==> config.mk <==
export PLATFORM = ihp-sg13g2
export DESIGN_NAME = pattern_playback_ctrl_flat
export DESIGN_NICKNAME = d
export VERILOG_FILES = /design/src/rtl/game_pkg.sv /design/src/rtl/pattern_playback_ctrl_if.sv /design/src/rtl/dwell_timer.sv /design/src/rtl/pattern_playback_ctrl.sv /design/src/flat_wrapper.sv
export SDC_FILE = /design/constraint.sdc
export NUM_CORES = 1
export LEC_CHECK = 0
export ABC_AREA = 0
export BUFFER_PORTS_ARGS = -buffer_cell sg13g2_buf_2
export CORE_AREA = 35 35 226 229
export DETAILED_ROUTE_END_ITERATION = 16
export DIE_AREA = 0 0 261 264
export PLACE_DENSITY = 0.67
export SLEW_MARGIN = 20
export SYNTH_ARGS = -nofsm -noshare
export SYNTH_HDL_FRONTEND = slang
export SYNTH_SLANG_ARGS = --single-unit
export TNS_END_PERCENT = 20
==> constraint.sdc <==
create_clock -name clk -period 2.23 [get_ports clk]
set_input_delay 0.1115 -clock clk [delete_from_list [all_inputs] [get_ports clk]]
set_output_delay 0.1115 -clock clk [all_outputs]
set_load 0.02 [all_outputs]
==> src/rtl/game_pkg.sv <==
// Shared types, sizes and element helpers for the pattern playback controller.
package game_pkg;

    localparam int unsigned MAX_LEN   = 25;
    localparam int unsigned ELEM_W    = 3;
    localparam int unsigned PATTERN_W = 75;
    localparam int unsigned LEN_W     = 5;
    localparam int unsigned LED_W     = 8;
    localparam int unsigned DWELL_W   = 16;

    typedef enum logic [1:0] {
        ST_IDLE = 2'd0,
        ST_SHOW = 2'd1,
        ST_GAP  = 2'd2,
        ST_DONE = 2'd3
    } play_state_e;

    // Requested lengths beyond the history depth play the full history.
    function automatic logic [LEN_W-1:0] clamp_len(input logic [LEN_W-1:0] len);
        return (len > LEN_W'(MAX_LEN)) ? LEN_W'(MAX_LEN) : len;
    endfunction

    // Constant-index mux keeps every part-select statically in range.
    function automatic logic [LED_W-1:0] elem_onehot(input logic [PATTERN_W-1:0] pat,
                                                     input logic [LEN_W-1:0]     idx);
        logic [ELEM_W-1:0] elem;
        elem = '0;
        for (int unsigned k = 0; k < MAX_LEN; k++) begin
            if (idx == LEN_W'(k)) elem = pat[k*ELEM_W +: ELEM_W];
        end
        return LED_W'(1) << elem;
    endfunction

endpackage

==> src/rtl/pattern_playback_ctrl_if.sv <==
// Command and display bundle between a playback requester and the controller.
interface pattern_playback_ctrl_if;
    import game_pkg::*;

    logic                 start;
    logic                 abort;
    logic                 reverse;
    logic [LEN_W-1:0]     length;
    logic [PATTERN_W-1:0] pattern;
    logic [LED_W-1:0]     led;
    logic                 busy;
    logic                 done;

    modport master (
        output start, abort, reverse, length, pattern,
        input  led, busy, done
    );

    modport slave (
        input  start, abort, reverse, length, pattern,
        output led, busy, done
    );

endinterface

==> src/rtl/dwell_timer.sv <==
// Loadable down-counter; expire_c is high once the count has reached zero.
module dwell_timer
    import game_pkg::*;
(
    input  logic               clk,
    input  logic               rst,
    input  logic               load,
    input  logic [DWELL_W-1:0] load_value,
    output logic               expire_c
);

    logic [DWELL_W-1:0] count;

    always_ff @(posedge clk or posedge rst) begin
        if (rst) begin
            count <= '0;
        end else if (load) begin
            count <= load_value;
        end else if (count != '0) begin
            count <= count - DWELL_W'(1);
        end
    end

    assign expire_c = (count == '0);

endmodule

==> src/rtl/pattern_playback_ctrl.sv <==
// Plays a captured 3-bit element history on a one-hot LED bank with lit/dark
// dwell per element, then pulses done.
module pattern_playback_ctrl
    import game_pkg::*;
#(
    parameter int unsigned ON_CYCLES  = 4,
    parameter int unsigned OFF_CYCLES = 2
) (
    input logic                    clk,
    input logic                    rst,
    pattern_playback_ctrl_if.slave bus
);

    // Timer counts down to zero, so a load of N-1 gives N cycles in the state.
    localparam logic [DWELL_W-1:0] ON_LOAD  = DWELL_W'(ON_CYCLES - 1);
    localparam logic [DWELL_W-1:0] OFF_LOAD = DWELL_W'(OFF_CYCLES - 1);

    play_state_e          state, state_next;
    logic [PATTERN_W-1:0] pat_q, pat_next;
    logic                 rev_q, rev_next;
    logic [LEN_W-1:0]     len_q, len_next;
    logic [LEN_W-1:0]     idx_q, idx_next;
    logic [LED_W-1:0]     led_q, led_next;
    logic                 busy_q, busy_next;
    logic                 done_q, done_next;

    logic                 timer_load;
    logic [DWELL_W-1:0]   timer_value;
    logic                 expire_c;
    logic [LEN_W-1:0]     start_len;
    logic                 last_elem;

    dwell_timer u_dwell_timer (
        .clk        (clk),
        .rst        (rst),
        .load       (timer_load),
        .load_value (timer_value),
        .expire_c   (expire_c)
    );

    always_ff @(posedge clk or posedge rst) begin
        if (rst) begin
            state  <= ST_IDLE;
            pat_q  <= '0;
            rev_q  <= 1'b0;
            len_q  <= '0;
            idx_q  <= '0;
            led_q  <= '0;
            busy_q <= 1'b0;
            done_q <= 1'b0;
        end else begin
            state  <= state_next;
            pat_q  <= pat_next;
            rev_q  <= rev_next;
            len_q  <= len_next;
            idx_q  <= idx_next;
            led_q  <= led_next;
            busy_q <= busy_next;
            done_q <= done_next;
        end
    end

    // Outputs are computed for the next cycle and registered above.
    always_comb begin
        state_next  = state;
        pat_next    = pat_q;
        rev_next    = rev_q;
        len_next    = len_q;
        idx_next    = idx_q;
        led_next    = '0;
        busy_next   = 1'b1;
        done_next   = 1'b0;
        timer_load  = 1'b0;
        timer_value = '0;
        start_len   = clamp_len(bus.length);
        last_elem   = rev_q ? (idx_q == len_q - LEN_W'(1)) : (idx_q == '0);

        unique case (state)
            ST_IDLE: begin
                busy_next = 1'b0;
                if (bus.start && !bus.abort) begin
                    pat_next  = bus.pattern;
                    rev_next  = bus.reverse;
                    len_next  = start_len;
                    busy_next = 1'b1;
                    if (start_len == '0) begin
                        state_next = ST_DONE;
                        idx_next   = '0;
                        done_next  = 1'b1;
                    end else begin
                        state_next = ST_SHOW;
                        idx_next   = bus.reverse ? '0 : start_len - LEN_W'(1);
                        led_next   = elem_onehot(bus.pattern, idx_next);
                    end
                end
            end
            ST_SHOW: begin
                if (expire_c) state_next = ST_GAP;
                else          led_next   = elem_onehot(pat_q, idx_q);
            end
            ST_GAP: begin
                if (expire_c) begin
                    if (last_elem) begin
                        state_next = ST_DONE;
                        done_next  = 1'b1;
                    end else begin
                        state_next = ST_SHOW;
                        idx_next   = rev_q ? idx_q + LEN_W'(1) : idx_q - LEN_W'(1);
                        led_next   = elem_onehot(pat_q, idx_next);
                    end
                end
            end
            ST_DONE: begin
                state_next = ST_IDLE;
                busy_next  = 1'b0;
            end
            default: begin
                state_next = ST_IDLE;
                busy_next  = 1'b0;
            end
        endcase

        if (bus.abort && state != ST_IDLE) begin
            state_next = ST_IDLE;
            idx_next   = '0;
            led_next   = '0;
            busy_next  = 1'b0;
            done_next  = 1'b0;
        end

        // Dwell restarts on every state entry.
        if (state_next != state) begin
            timer_load = 1'b1;
            unique case (state_next)
                ST_SHOW: timer_value = ON_LOAD;
                ST_GAP:  timer_value = OFF_LOAD;
                default: timer_value = '0;
            endcase
        end
    end

    assign bus.led  = led_q;
    assign bus.busy = busy_q;
    assign bus.done = done_q;

endmodule

==> src/flat_wrapper.sv <==
// flat-port wrapper written by rule: the top's interface ports become plain ports
module pattern_playback_ctrl_flat import game_pkg::*;
#(
    parameter int unsigned ON_CYCLES  = 4,
    parameter int unsigned OFF_CYCLES = 2
)
  (clk, rst, bus_start, bus_abort, bus_reverse, bus_length, bus_pattern, bus_led, bus_busy, bus_done);
  pattern_playback_ctrl_if bus_i ();
  input logic clk;
  input logic rst;
  input wire logic [$bits(bus_i.start)-1:0] bus_start;
  input wire logic [$bits(bus_i.abort)-1:0] bus_abort;
  input wire logic [$bits(bus_i.reverse)-1:0] bus_reverse;
  input wire logic [$bits(bus_i.length)-1:0] bus_length;
  input wire logic [$bits(bus_i.pattern)-1:0] bus_pattern;
  output wire logic [$bits(bus_i.led)-1:0] bus_led;
  output wire logic [$bits(bus_i.busy)-1:0] bus_busy;
  output wire logic [$bits(bus_i.done)-1:0] bus_done;
  assign bus_i.start = bus_start;
  assign bus_i.abort = bus_abort;
  assign bus_i.reverse = bus_reverse;
  assign bus_i.length = bus_length;
  assign bus_i.pattern = bus_pattern;
  assign bus_led = bus_i.led;
  assign bus_busy = bus_i.busy;
  assign bus_done = bus_i.done;
  pattern_playback_ctrl #(.ON_CYCLES(ON_CYCLES), .OFF_CYCLES(OFF_CYCLES)) u_core (.clk(clk), .rst(rst), .bus(bus_i));
endmodule
==> results of run 1 <==
## worst max path at each step
stage                               endpoint                          start  slack, ns
2_1_floorplan  u_core.u_dwell_timer.count[1]  u_core.u_dwell_timer.count[4]       0.73
3_3_place_gp               u_core.bus.led[0]                  bus_length[0]       0.17
3_5_place_dp               u_core.bus.led[0]                  bus_length[0]       0.18
4_1_cts                      u_core.idx_q[2]  u_core.u_dwell_timer.count[4]       0.24
5_1_grt                      u_core.idx_q[2]  u_core.u_dwell_timer.count[4]       0.01
6_report                   u_core.bus.led[4]                u_core.idx_q[2]       0.18
## worst max-delay path, cell delays in order, from the launching register on
cell	delay [ns]
sg13g2_dfrbpq_1	0.27
sg13g2_buf_1	0.20
sg13g2_buf_1	0.21
sg13g2_nor2b_1	0.11
sg13g2_a21oi_1	0.09
sg13g2_nand3b_1	0.09
sg13g2_a21o_1	0.11
sg13g2_nand4_1	0.34
sg13g2_nor4_1	0.27
sg13g2_a22oi_1	0.14
sg13g2_a21oi_1	0.09
## layout by cell type (no fill, tap or decap), types with 4 or more instances in the layout
cell,instances
sg13g2_inv_1,31
sg13g2_and2_1,28
sg13g2_dfrbpq_1,114
sg13g2_a21o_1,13
sg13g2_o21ai_1,47
sg13g2_mux4_1,7
sg13g2_nor2_2,5
sg13g2_nor4_2,5
sg13g2_buf_16,16
sg13g2_mux2_1,118
sg13g2_buf_2,104
sg13g2_nor3_1,24
sg13g2_and3_1,12
sg13g2_a22oi_1,38
sg13g2_or4_1,4
sg13g2_nand4_1,44
sg13g2_nand2_1,55
sg13g2_xor2_1,5
sg13g2_nand3_1,69
sg13g2_or2_1,5
sg13g2_a21oi_1,31
sg13g2_nand2b_1,9
sg13g2_nor4_1,7
sg13g2_buf_1,100
sg13g2_nor2b_1,41
sg13g2_nor2_1,44
sg13g2_a221oi_1,14
sg13g2_dlygate4sd3_1,76
sg13g2_buf_8,37
sg13g2_nand3b_1,12
sg13g2_xnor2_1,13
## synthesized netlist by cell type (3+ instances only)
| library cell | instances |
|---|---|
| sg13g2_a21o_1 | 13 |
| sg13g2_a21oi_1 | 31 |
| sg13g2_a221oi_1 | 14 |
| sg13g2_a22oi_1 | 38 |
| sg13g2_and2_1 | 28 |
| sg13g2_and3_1 | 12 |
| sg13g2_buf_1 | 27 |
| sg13g2_buf_2 | 29 |
| sg13g2_buf_4 | 17 |
| sg13g2_buf_8 | 10 |
| sg13g2_dfrbpq_1 | 114 |
| sg13g2_inv_1 | 18 |
| sg13g2_mux2_1 | 118 |
| sg13g2_mux4_1 | 7 |
| sg13g2_nand2_1 | 55 |
| sg13g2_nand2b_1 | 9 |
| sg13g2_nand3_1 | 69 |
| sg13g2_nand3b_1 | 12 |
| sg13g2_nand4_1 | 44 |
| sg13g2_nor2_1 | 44 |
| sg13g2_nor2_2 | 5 |
| sg13g2_nor2b_1 | 41 |
| sg13g2_nor2b_2 | 3 |
| sg13g2_nor3_1 | 24 |
| sg13g2_nor4_1 | 7 |
| sg13g2_nor4_2 | 5 |
| sg13g2_o21ai_1 | 47 |
| sg13g2_or2_1 | 5 |
| sg13g2_or3_1 | 3 |
| sg13g2_or4_1 | 4 |
| sg13g2_xnor2_1 | 13 |
| sg13g2_xor2_1 | 5 |
## power groups by stage
stage	combinational [mW]	sequential, mW	clock (mW)
2_1_floorplan	2.87	4.34	0
3_3_place_gp	3.61	4.62	0
3_5_place_dp	3.63	4.64	0
4_1_cts	3.74	4.61	3.00
5_1_grt	4.12	4.70	3.13
6_report	3.83	4.63	3.00
## metrics by stage
stage | total power [mW] | cell area [um^2]
final | 11.47 | 18050
after global routing | 11.94 | 18050
after detailed placement | 8.261 | 15230
after floorplan | 7.209 | 14440
after CTS | 11.35 | 18050
after global placement | 8.232 | 15230
## cells by family after synthesis
kind of cell / Yosys count / synth area share [%]
AND/OR/NAND/NOR: 376 / 24.62
buffers and inverters: 105 / 7.692
multiplexers: 125 / 16.68
AO/OA/AOI/OAI: 145 / 10.51
flip-flops: 114 / 38.69
XOR/XNOR: 18 / 1.810
## final cells by class
cell class / instances / area share [%]
Clock inverter: 14 / 0.4222
Inverter: 21 / 0.6935
Multi-Input combinational cell: 664 / 42.89
Sequential cell: 114 / 30.94
Timing Repair Buffer: 285 / 16.73
Clock buffer: 49 / 8.332
## per-layer routing
layer   part of all wire (%)  global-route usage (%)  up-vias
Metal3                    44                   12.71      497
Metal5                  0.39                       0        -
Metal2                    47                   19.09     3892
Metal1                     -                       -     3816
Metal4                   8.6                  0.8255       19
## flip-flops by register name (all words and copies together) (netlist names)
signal                      flops
u_core.pat_q                   75
u_core.u_dwell_timer.count     16
u_core.bus.led                  8
u_core.idx_q                    5
u_core.len_q                    5
u_core.state                    2
u_core.bus.busy                 1
u_core.bus.done                 1
u_core.rev_q                    1
==> impl_metrics.env, run 1 <==
export IMPL_route_antenna_remaining_nets=0
export IMPL_slew_limit_headroom_pct=75.12
export IMPL_worst_slew_pin_transition_ns=0.6237
export IMPL_multi_input_area_um2=7742
export IMPL_timing_worst_setup_path_type="flip-flop to flip-flop"
export IMPL_post_synth_top_area_fraction_pct=38.69
export IMPL_final_cells=1147
export IMPL_critPathArrivalTime_ns=2.29
export IMPL_floorplan_initialDensity_pct=40.09
export IMPL_worst_skew_pair_late_latency_ns=0.37
export IMPL_synth_seq_cells=114
export IMPL_endpoints_failing_hold=0
export IMPL_place_ws_ns=0.1849
export IMPL_chipWidth_um=261
export IMPL_fin_crit_ns=2.049
export IMPL_track_usage_pct=7.976
export IMPL_count_of_synthesis_stage_warnings_from_yosys=1
export IMPL_critPathMaxFanout=8
export IMPL_wl_metal2_mm=19.95
export IMPL_num_fill_cells=2003
export IMPL_placement_io_buffers=94
export IMPL_routed_wire_length_per_instance_um=37.11
export IMPL_r2r_start="u_core.idx_q[2]"
export IMPL_worst_ep_required_time_ns=2.47
export IMPL_cts_root_buf="sg13g2_buf_8"
export IMPL_power_density_cell_area_nw_per_um2=635.3
export IMPL_min_period_over_period_pct=91.89
export IMPL_finalHoldWorstSlack_ns=0.02591
export IMPL_detailroute_wirelength_metal3_mm=18.79
export IMPL_fin_skew_ns=0.007263
export IMPL_final_core_util_pct=50.12
export IMPL_routed_via_count=8224
export IMPL_hold_bufs_inserted_after_cts=76
export IMPL_setup_viol=0
export IMPL_cts_buffers=49
export IMPL_power_switching_mw=3.535
export IMPL_sequential_area_um2=5585
export IMPL_detail_route_wirelength_mm=42.57
export IMPL_post_cts_resized_instances=0
export IMPL_drc_violation_total_after_the_first_tritonroute_iteration=695
export IMPL_r2r_cells=10
export IMPL_post_drt_via_cell_ratio=7.170
export IMPL_cts_h_tree_lvls=5
export IMPL_cts_tree="built"
export IMPL_floorplan_tapcells=0
export IMPL_yosysUniqueCellTypes=40
export IMPL_placed_cells=1008
export IMPL_cellInternalPower_mw=7.932
export IMPL_rr_endpoint="u_core.bus.led[4]"
export IMPL_top_level_ports=95
export IMPL_wire_length_on_metal4_mm=3.665
export IMPL_gr_total_overflow=0
export IMPL_netSwitchingFraction_pct=30.82
export IMPL_largest_net_degree_at_the_start_of_global_routing=17
export IMPL_design_final_nets=1220
export IMPL_share_of_cells_above_drive_strength_1_pct=15.78
export IMPL_area_growth_syn_to_layout_pct=25.03
export IMPL_report_final_slew_viol_count=0
export IMPL_clk_path_buf_depth=3
export IMPL_post_cts_setup_buffer_count=0
export IMPL_vias_in_the_first_global_route=8068
export IMPL_clock_sinks=114
export IMPL_maxCapViolations=0
export IMPL_reg2reg_setup_slack_ns=0.18
export IMPL_die_area_um2=68900
export IMPL_count_of_tritonroute_iterations_in_the_first_routing_pass=5
export IMPL_overall_die_height_um=264
export IMPL_critical_path_startpoint_type="flip-flop"
export IMPL_antenna_found_initial=0
export IMPL_drc_errors=0
export IMPL_achievable_frequency_ghz=0.4880
export IMPL_sequentialPowerShare_pct=40.4
export IMPL_run_status="finished, violations left"
export IMPL_clk_pin_slew_worst_paths_ns=0.02
export IMPL_timing_critical_path_to_type="flip-flop"
export IMPL_mappedNetlistArea_um2=14440
export IMPL_p_comb_share_pct=33.4
export IMPL_timing_setup_tns_ns=0
export IMPL_fanout_violations=1
export IMPL_violations="fanout limit"
export IMPL_hpwlAfterDp_mm=33.26
export IMPL_antenna_cells_inserted=0
export IMPL_ys_flop_type="sg13g2_dfrbpq_1"
export IMPL_cellLeakagePower_nw=1263
export IMPL_grt_first_pass_wirelength_mm=62.12
export IMPL_unrepaired_setup_endpoints_after_global_routing="false"
export IMPL_placeableCoreArea_um2=36020
export IMPL_rows=50
export IMPL_synth_largest_area_cell="sg13g2_dfrbpq_1"
export IMPL_syn_inst_count=883
export IMPL_synth_sequential_area_ratio_pct=38.69
export IMPL_clock_power_share_pct=26.2
export IMPL_synthesis_nets=968
export IMPL_maximum_vdd_drop_uv=8513
export IMPL_place_congestion=0.5386
export IMPL_finalWorstSetupSlack_ns=0.1808
export IMPL_synth_top_cells_by_area="sg13g2_dfrbpq_1 39%, sg13g2_mux2_1 15%, sg13g2_nand3_1 4.3%, sg13g2_nand4_1 3.3%, sg13g2_o21ai_1 3.0%"
export IMPL_holdCritPathClass="primary input to asynchronous set/reset pin"
export IMPL_mean_post_synth_cell_area_um2=16.35
Power figures use the tool's default switching activity.
==> run 2: changes to the inputs <==
--- a/config.mk
+++ b/config.mk
@@ -7,12 +7,14 @@
 export LEC_CHECK = 0
 export ABC_AREA = 0
 export BUFFER_PORTS_ARGS = -buffer_cell sg13g2_buf_2
-export CORE_AREA = 35 35 226 229
+export CORE_AREA = 35 35 229 232
+export CTS_CLUSTER_SIZE = 4
 export DETAILED_ROUTE_END_ITERATION = 16
-export DIE_AREA = 0 0 261 264
+export DIE_AREA = 0 0 264 267
 export PLACE_DENSITY = 0.67
 export SLEW_MARGIN = 20
 export SYNTH_ARGS = -nofsm -noshare
 export SYNTH_HDL_FRONTEND = slang
+export SYNTH_HIERARCHICAL = 1
 export SYNTH_SLANG_ARGS = --single-unit
 export TNS_END_PERCENT = 20
==> constraint.sdc (replaced) <==
create_clock -name clk -period 1.8 [get_ports clk]
set_input_delay 0.09 -clock clk [delete_from_list [all_inputs] [get_ports clk]]
set_output_delay 0.09 -clock clk [all_outputs]
set_load 0.02 [all_outputs]
==> impl_metrics.env, run 2 <==
export IMPL_setup_viol=0
export IMPL_mostFrequentLayoutCell="sg13g2_mux2_1"
export IMPL_critPathArrivalTime_ns=1.94
export IMPL_critical_path_startpoint_type="flip-flop"
export IMPL_mean_post_synth_cell_area_um2=16.23
export IMPL_timing_critical_path_to_type="flip-flop"
export IMPL_endpoints_failing_hold=0
export IMPL_largest_register_ff_count=75
export IMPL_achievable_frequency_ghz=0.5893
export IMPL_antenna_cells_inserted=0
export IMPL_buffers_and_inverters_on_the_worst_path=2
export IMPL_chipWidth_um=264
export IMPL_fanout_violations=1
export IMPL_holdCritPathClass="primary input to flip-flop"
export IMPL_drc_violation_total_after_the_first_tritonroute_iteration=686
export IMPL_final_cells=1231
export IMPL_critical_path_cell_chain="buf_2, buf_1, nor2b_1, nand3_1, a221oi_1, or4_1, or4_1, nand3_1, nand3_1"
export IMPL_maximum_vdd_drop_uv=22020
export IMPL_cts_tree="built"
export IMPL_clk_pin_slew_worst_paths_ns=0.03
export IMPL_vias_in_the_first_global_route=8434
export IMPL_floorplan_tapcells=0
export IMPL_clock_sinks=114
export IMPL_violations="fanout limit"
export IMPL_critPathMaxFanout=6
export IMPL_ys_flop_type="sg13g2_dfrbpq_1"
export IMPL_worst_slew_pin_transition_ns=0.3871
export IMPL_maxCapViolations=0
export IMPL_wire_length_on_metal4_mm=3.931
export IMPL_critical_path_top_delay_family="simple AND/OR/NAND/NOR gates"
export IMPL_worst_ep_required_time_ns=2.04
export IMPL_top_level_ports=95
export IMPL_synth_most_common_cell="sg13g2_mux2_1"
export IMPL_detail_route_wirelength_mm=42.62
export IMPL_count_of_tritonroute_iterations_in_the_first_routing_pass=5
export IMPL_synth_sequential_area_ratio_pct=37.74
export IMPL_place_ws_ns=0.05422
export IMPL_gr_total_overflow=0
export IMPL_post_drt_via_cell_ratio=7.019
export IMPL_wl_metal2_mm=19.03
export IMPL_synth_seq_cells=114
export IMPL_placeableCoreArea_um2=37380
export IMPL_drc_errors=0
export IMPL_clk_path_buf_depth=3
export IMPL_yosysUniqueCellTypes=40
export IMPL_syn_inst_count=912
export IMPL_min_period_over_period_pct=94.27
export IMPL_die_area_um2=70490
export IMPL_most_common_library_cells_after_synthesis="124 x sg13g2_mux2_1, 114 x sg13g2_dfrbpq_1, 82 x sg13g2_nand3_1"
export IMPL_worst_path_most_repeated_cell="sg13g2_nand3_1"
export IMPL_place_congestion=0.5503
export IMPL_run_status="finished, violations left"
export IMPL_timing_worst_setup_path_type="flip-flop to flip-flop"
export IMPL_design_final_nets=1304
export IMPL_finalWorstSetupSlack_ns=0.1032
export IMPL_post_synth_top_area_fraction_pct=37.74
export IMPL_synth_top_cells_by_area="sg13g2_dfrbpq_1 38%, sg13g2_mux2_1 15%, sg13g2_nand3_1 5.0%, sg13g2_o21ai_1 3.2%, sg13g2_nand4_1 3.0%"
export IMPL_placement_io_buffers=94
export IMPL_count_of_synthesis_stage_warnings_from_yosys=5
export IMPL_most_common_layout_cells="124 x sg13g2_mux2_1, 120 x sg13g2_buf_1, 117 x sg13g2_buf_2, 112 x sg13g2_dfrbpq_1, 82 x sg13g2_nand3_1"
export IMPL_grt_first_pass_wirelength_mm=62.50
export IMPL_area_growth_syn_to_layout_pct=28.03
export IMPL_routed_via_count=8641
export IMPL_mappedNetlistArea_um2=14800
export IMPL_critical_path_max_stage_delay_ns=0.26
export IMPL_power_density_cell_area_nw_per_um2=531.9
export IMPL_share_of_cells_above_drive_strength_1_pct=16.17
export IMPL_report_final_slew_viol_count=0
export IMPL_critPathSlowestCell="sg13g2_nor2b_1"
export IMPL_fin_crit_ns=1.697
export IMPL_largest_net_degree_at_the_start_of_global_routing=17
export IMPL_unrepaired_setup_endpoints_after_global_routing="false"
export IMPL_rows=51
export IMPL_detailroute_wirelength_metal3_mm=19.58
export IMPL_track_usage_pct=7.773
export IMPL_routed_wire_length_per_instance_um=34.62
export IMPL_floorplan_initialDensity_pct=39.59
export IMPL_fin_skew_ns=0.009100
export IMPL_finalPower_mw=10.08
export IMPL_cellLeakagePower_nw=1298
export IMPL_slew_limit_headroom_pct=84.56
export IMPL_worst_skew_pair_late_latency_ns=0.37
export IMPL_placed_cells=1087
export IMPL_synth_largest_area_cell="sg13g2_dfrbpq_1"
export IMPL_overall_die_height_um=267
export IMPL_cts_buffers=49
export IMPL_cts_h_tree_lvls=5
export IMPL_timing_setup_tns_ns=0
export IMPL_hpwlAfterDp_mm=32.96
export IMPL_route_antenna_remaining_nets=0
export IMPL_antenna_found_initial=0
export IMPL_registers_top_by_ff_count="u_core/pat_q"
export IMPL_cts_root_buf="sg13g2_buf_8"
run 2: cell count changes in the layout (fill, tap and decap cells not counted), moves of 10 or more:
cell	delta
sg13g2_nand3_1	+13
sg13g2_and4_1	+10
sg13g2_buf_1	+20
sg13g2_buf_2	+13
sg13g2_tielo	+14
sg13g2_nor2_1	-11
sg13g2_nand2_1	-10
run 2: logic make-up after synthesis:
family / Yosys count / share of synthesized area [%]
muxes: 130 / 16.63
buffers and inverters: 108 / 7.602
DFF: 114 / 37.74
xor gates and xnor gates: 13 / 1.275
AOI/OAI and AO/OA: 150 / 10.41
and+or+nand+nor: 396 / 26.30
other: 1 / 0.04904
run 2: worst paths after layout:
check / slack (ns) / from / cells past startpoint / endpoint
setup / recovery: 0.10 / u_core/idx_q[1] / 9 / u_core/bus.led[6]
max in group asynchronous: 0.86 / rst / 6 / u_core/pat_q[30]
hold / removal: 0.03 / bus_start / 3 / u_core/bus.busy
setup reg to reg: 0.10 / u_core/idx_q[1] / 9 / u_core/bus.led[6]
hold reg to reg: 0.31 / u_core/len_q[4] / 2 / u_core/len_q[4]
min in group asynchronous: 0.36 / rst / 3 / u_core/u_dwell_timer/count[12]
run 2: worst reg2reg max path, stage by stage, from the launching register on:
cell and delay (ns):
sg13g2_dfrbpq_1 0.25, sg13g2_buf_2 0.15, sg13g2_buf_1 0.15, sg13g2_nor2b_1 0.26
sg13g2_nand3_1 0.13, sg13g2_a221oi_1 0.18, sg13g2_or4_1 0.15, sg13g2_or4_1 0.15
sg13g2_nand3_1 0.09, sg13g2_nand3_1 0.06
run 2: metrics by stage:
stage                     utilization [%]  hold WS, ns  cell area (um^2)
after detailed placement            42.87       0.2781             16020
after global placement              42.87       0.2725             16020
after global routing                50.68      0.04098             18950
after CTS                           50.53      0.02652             18890
final                               50.68      0.02935             18950
after floorplan                         -       0.2213             14900
run 2: per-layer routing:
| metal | GRT usage [%] | up-vias | part of all wire [%] |
|---|---|---|---|
| Metal2 | 17.75 | 4057 | 45 |
| Metal4 | 0.9602 | 13 | 9.2 |
| Metal5 | 0 | - | 0.17 |
| Metal3 | 12.89 | 521 | 46 |
| Metal1 | - | 4050 | - |
run 2: power by group:
part / internal, mW / total (mW) / switching, mW
combinational: 0.981 / 1.97 / 0.988
sequential: 4.01 / 4.36 / 0.341
clock: 2.65 / 3.75 / 1.10
total: 7.65 / 10.1 / 2.43
run 2: final cells by class:
type                    instances  area [um^2]
clock buffers                  49         1504
clock inverters                14        76.20
fillers                      2092        18440
inverters                      26        147.0
multi-input cells             689         8116
flip-flops and latches        114         5588
tie cells                      14        101.6
repair buffers                325         3415
run 2: repair_timing:
action,4_1_cts,5_1_grt
endpoints found under the setup margin,2,12
pin swaps,0,7
hold buffers,78,0
setup buffers,0,3
endpoints found under the hold margin,80,0
resized for setup,1,7
==> run 3: changes to the inputs <==
--- a/config.mk
+++ b/config.mk
@@ -11,7 +11,9 @@
 export CTS_CLUSTER_SIZE = 4
 export DETAILED_ROUTE_END_ITERATION = 16
 export DIE_AREA = 0 0 264 267
+export MAX_ROUTING_LAYER = Metal4
 export PLACE_DENSITY = 0.67
+export REMOVE_ABC_BUFFERS = 1
 export SLEW_MARGIN = 20
 export SYNTH_ARGS = -nofsm -noshare
 export SYNTH_HDL_FRONTEND = slang
==> impl_metrics.env, run 3 (synthesis results as in run 2) <==
export IMPL_run_status="finished, violations left"
export IMPL_violations="fanout limit"
export IMPL_fanout_violations=1
export IMPL_cts_root_buf="sg13g2_buf_8"
export IMPL_cts_buffers=49
export IMPL_placement_io_buffers=94
export IMPL_final_cells=1218
export IMPL_gr_total_overflow=0
export IMPL_design_final_nets=1291
export IMPL_maxCapViolations=0
export IMPL_share_of_cells_above_drive_strength_1_pct=16.26
export IMPL_r2r_start="u_core/idx_q[2]"
export IMPL_post_drt_via_cell_ratio=6.837
export IMPL_hpwlAfterDp_mm=32.80
export IMPL_endpoints_failing_hold=0
export IMPL_chipWidth_um=264
export IMPL_cellLeakagePower_nw=1308
export IMPL_registers_top_by_ff_count="u_core/pat_q"
export IMPL_antenna_cells_inserted=0
export IMPL_unrepaired_setup_endpoints_after_global_routing="true"
export IMPL_endpoint="u_core/bus.led[1]"
export IMPL_antenna_found_initial=0
export IMPL_setup_viol=0
export IMPL_cts_tree="built"
export IMPL_holdCritPathClass="primary input to flip-flop"
export IMPL_r2r_cells=9
export IMPL_wire_length_on_metal4_mm=2.792
export IMPL_detailroute_wirelength_metal3_mm=18.90
export IMPL_floorplan_tapcells=0
export IMPL_timing_worst_setup_path_type="flip-flop to flip-flop"
export IMPL_grt_first_pass_wirelength_mm=60.98
export IMPL_worst_skew_pair_late_latency_ns=0.38
export IMPL_worst_slew_pin_transition_ns=0.4168
export IMPL_detail_route_wirelength_mm=41.58
export IMPL_cts_h_tree_lvls=5
export IMPL_timing_critical_path_to_type="flip-flop"
export IMPL_power_density_cell_area_nw_per_um2=532.2
export IMPL_route_antenna_remaining_nets=0
export IMPL_drc_violation_total_after_the_first_tritonroute_iteration=605
export IMPL_clk_path_buf_depth=3
export IMPL_mostFrequentLayoutCell="sg13g2_mux2_1"
export IMPL_routed_wire_length_per_instance_um=34.14
export IMPL_num_fill_cells=2083
export IMPL_reg2reg_setup_slack_ns=0.07
export IMPL_floorplan_initialDensity_pct=39.59
export IMPL_top_level_ports=95
export IMPL_fin_crit_ns=1.726
export IMPL_track_usage_pct=10.42
export IMPL_count_of_tritonroute_iterations_in_the_first_routing_pass=4
export IMPL_largest_register_ff_count=75
export IMPL_drc_errors=0
export IMPL_worst_ep_required_time_ns=2.04
export IMPL_critPathArrivalTime_ns=1.96
export IMPL_vias_in_the_first_global_route=8153
export IMPL_die_area_um2=70490
export IMPL_startpoint="u_core/idx_q[2]"
export IMPL_slew_limit_headroom_pct=83.38
export IMPL_report_final_slew_viol_count=0
export IMPL_most_common_layout_cells="124 x sg13g2_mux2_1, 115 x sg13g2_buf_2, 113 x sg13g2_dfrbpq_1, 108 x sg13g2_buf_1, 82 x sg13g2_nand3_1"
export IMPL_critPathMaxFanout=8
export IMPL_placeableCoreArea_um2=37380
export IMPL_clk_pin_slew_worst_paths_ns=0.03
export IMPL_rr_endpoint="u_core/bus.led[1]"
export IMPL_finalHoldWorstSlack_ns=0.04296
export IMPL_maximum_vdd_drop_uv=10880
export IMPL_overall_die_height_um=267
export IMPL_rows=51
export IMPL_placed_cells=1076
export IMPL_critical_path_startpoint_type="flip-flop"
export IMPL_place_congestion=0.6840
export IMPL_routed_via_count=8327
export IMPL_largest_net_degree_at_the_start_of_global_routing=17
export IMPL_fin_skew_ns=0.02007
export IMPL_wl_metal2_mm=19.89
export IMPL_min_period_over_period_pct=95.86
export IMPL_achievable_frequency_ghz=0.5795
export IMPL_area_growth_syn_to_layout_pct=27.39
export IMPL_clock_sinks=114
==> run 3: cell types whose count changed in the layout (fill, tap and decap cells not counted), moves of 2 or more <==
cell	delta
sg13g2_buf_1	-12
sg13g2_buf_4	+3
sg13g2_buf_2	-2
sg13g2_nor3_1	-2
sg13g2_nor3_2	+2
==> run 3: worst min-delay path by stage <==
stage              start         endpoint  cells past startpoint
6_report       bus_start  u_core/state[0]                      3
5_1_grt        bus_start  u_core/state[0]                      3
4_1_cts        bus_start  u_core/bus.busy                      3
3_5_place_dp   bus_abort  u_core/state[0]                      2
3_3_place_gp   bus_abort  u_core/state[0]                      2
2_1_floorplan  bus_abort  u_core/state[0]                      1
==> run 3: worst max-delay path, stage by stage (launching register included) <==
cell and delay [ns]:
sg13g2_dfrbpq_1 0.24, sg13g2_buf_2 0.15, sg13g2_nor2_1 0.23, sg13g2_buf_1 0.17
sg13g2_and4_1 0.17, sg13g2_a221oi_1 0.04, sg13g2_and4_1 0.16, sg13g2_a21oi_1 0.22
sg13g2_nand3_1 0.13, sg13g2_nand3_1 0.07
==> run 3: final cells by class <==
cell class	count	area [um^2]	share of cell area [%]
Sequential cell	114	5587	29.63
Timing Repair Buffer	312	3313	17.57
Tie cell	14	101.6	0.5389
Clock buffer	49	1504	7.978
Inverter	26	145.2	0.7699
Multi-Input combinational cell	689	8127	43.10
Clock inverter	14	76.20	0.4042
==> run 3: what timing repair did <==
| item | 4_1_cts | 5_1_grt |
|---|---|---|
| setup buffers | 0 | 2 |
| hold buffers | 77 | 0 |
| gates resized for setup | 0 | 9 |
| endpoints found under the hold margin | 79 | 0 |
| endpoints found under the setup margin | 0 | 20 |
==> run 3: layer usage <==
metal | up-vias | part of all wire (%) | track usage, %
Metal4 | 0 | 6.7 | 0.2385
Metal3 | 405 | 45 | 12.47
Metal1 | 4029 | - | -
Metal2 | 3893 | 48 | 18.06
Metal5 | - | 0 | -
==> run 3: metrics by stage <==
step	cell area (um^2)	power (mW)	utilization, %	setup TNS [ns]	worst slack (ns)
floorplan	13910	5.475	-	-196.24	-2.047
global placement	15940	6.123	42.65	0	0.08895
detailed placement	15940	6.147	42.65	0	0.04396
CTS	18780	9.976	50.24	0	0.01912
global route	18850	10.36	50.43	-0.1024	-0.02862
finish	18850	10.03	50.43	0	0.07448
==> run 3: report_power, final <==
part | switching [mW] | internal (mW)
registers | 0.333 | 4.01
logic | 0.985 | 0.971
clock network | 1.08 | 2.65
total | 2.39 | 7.64
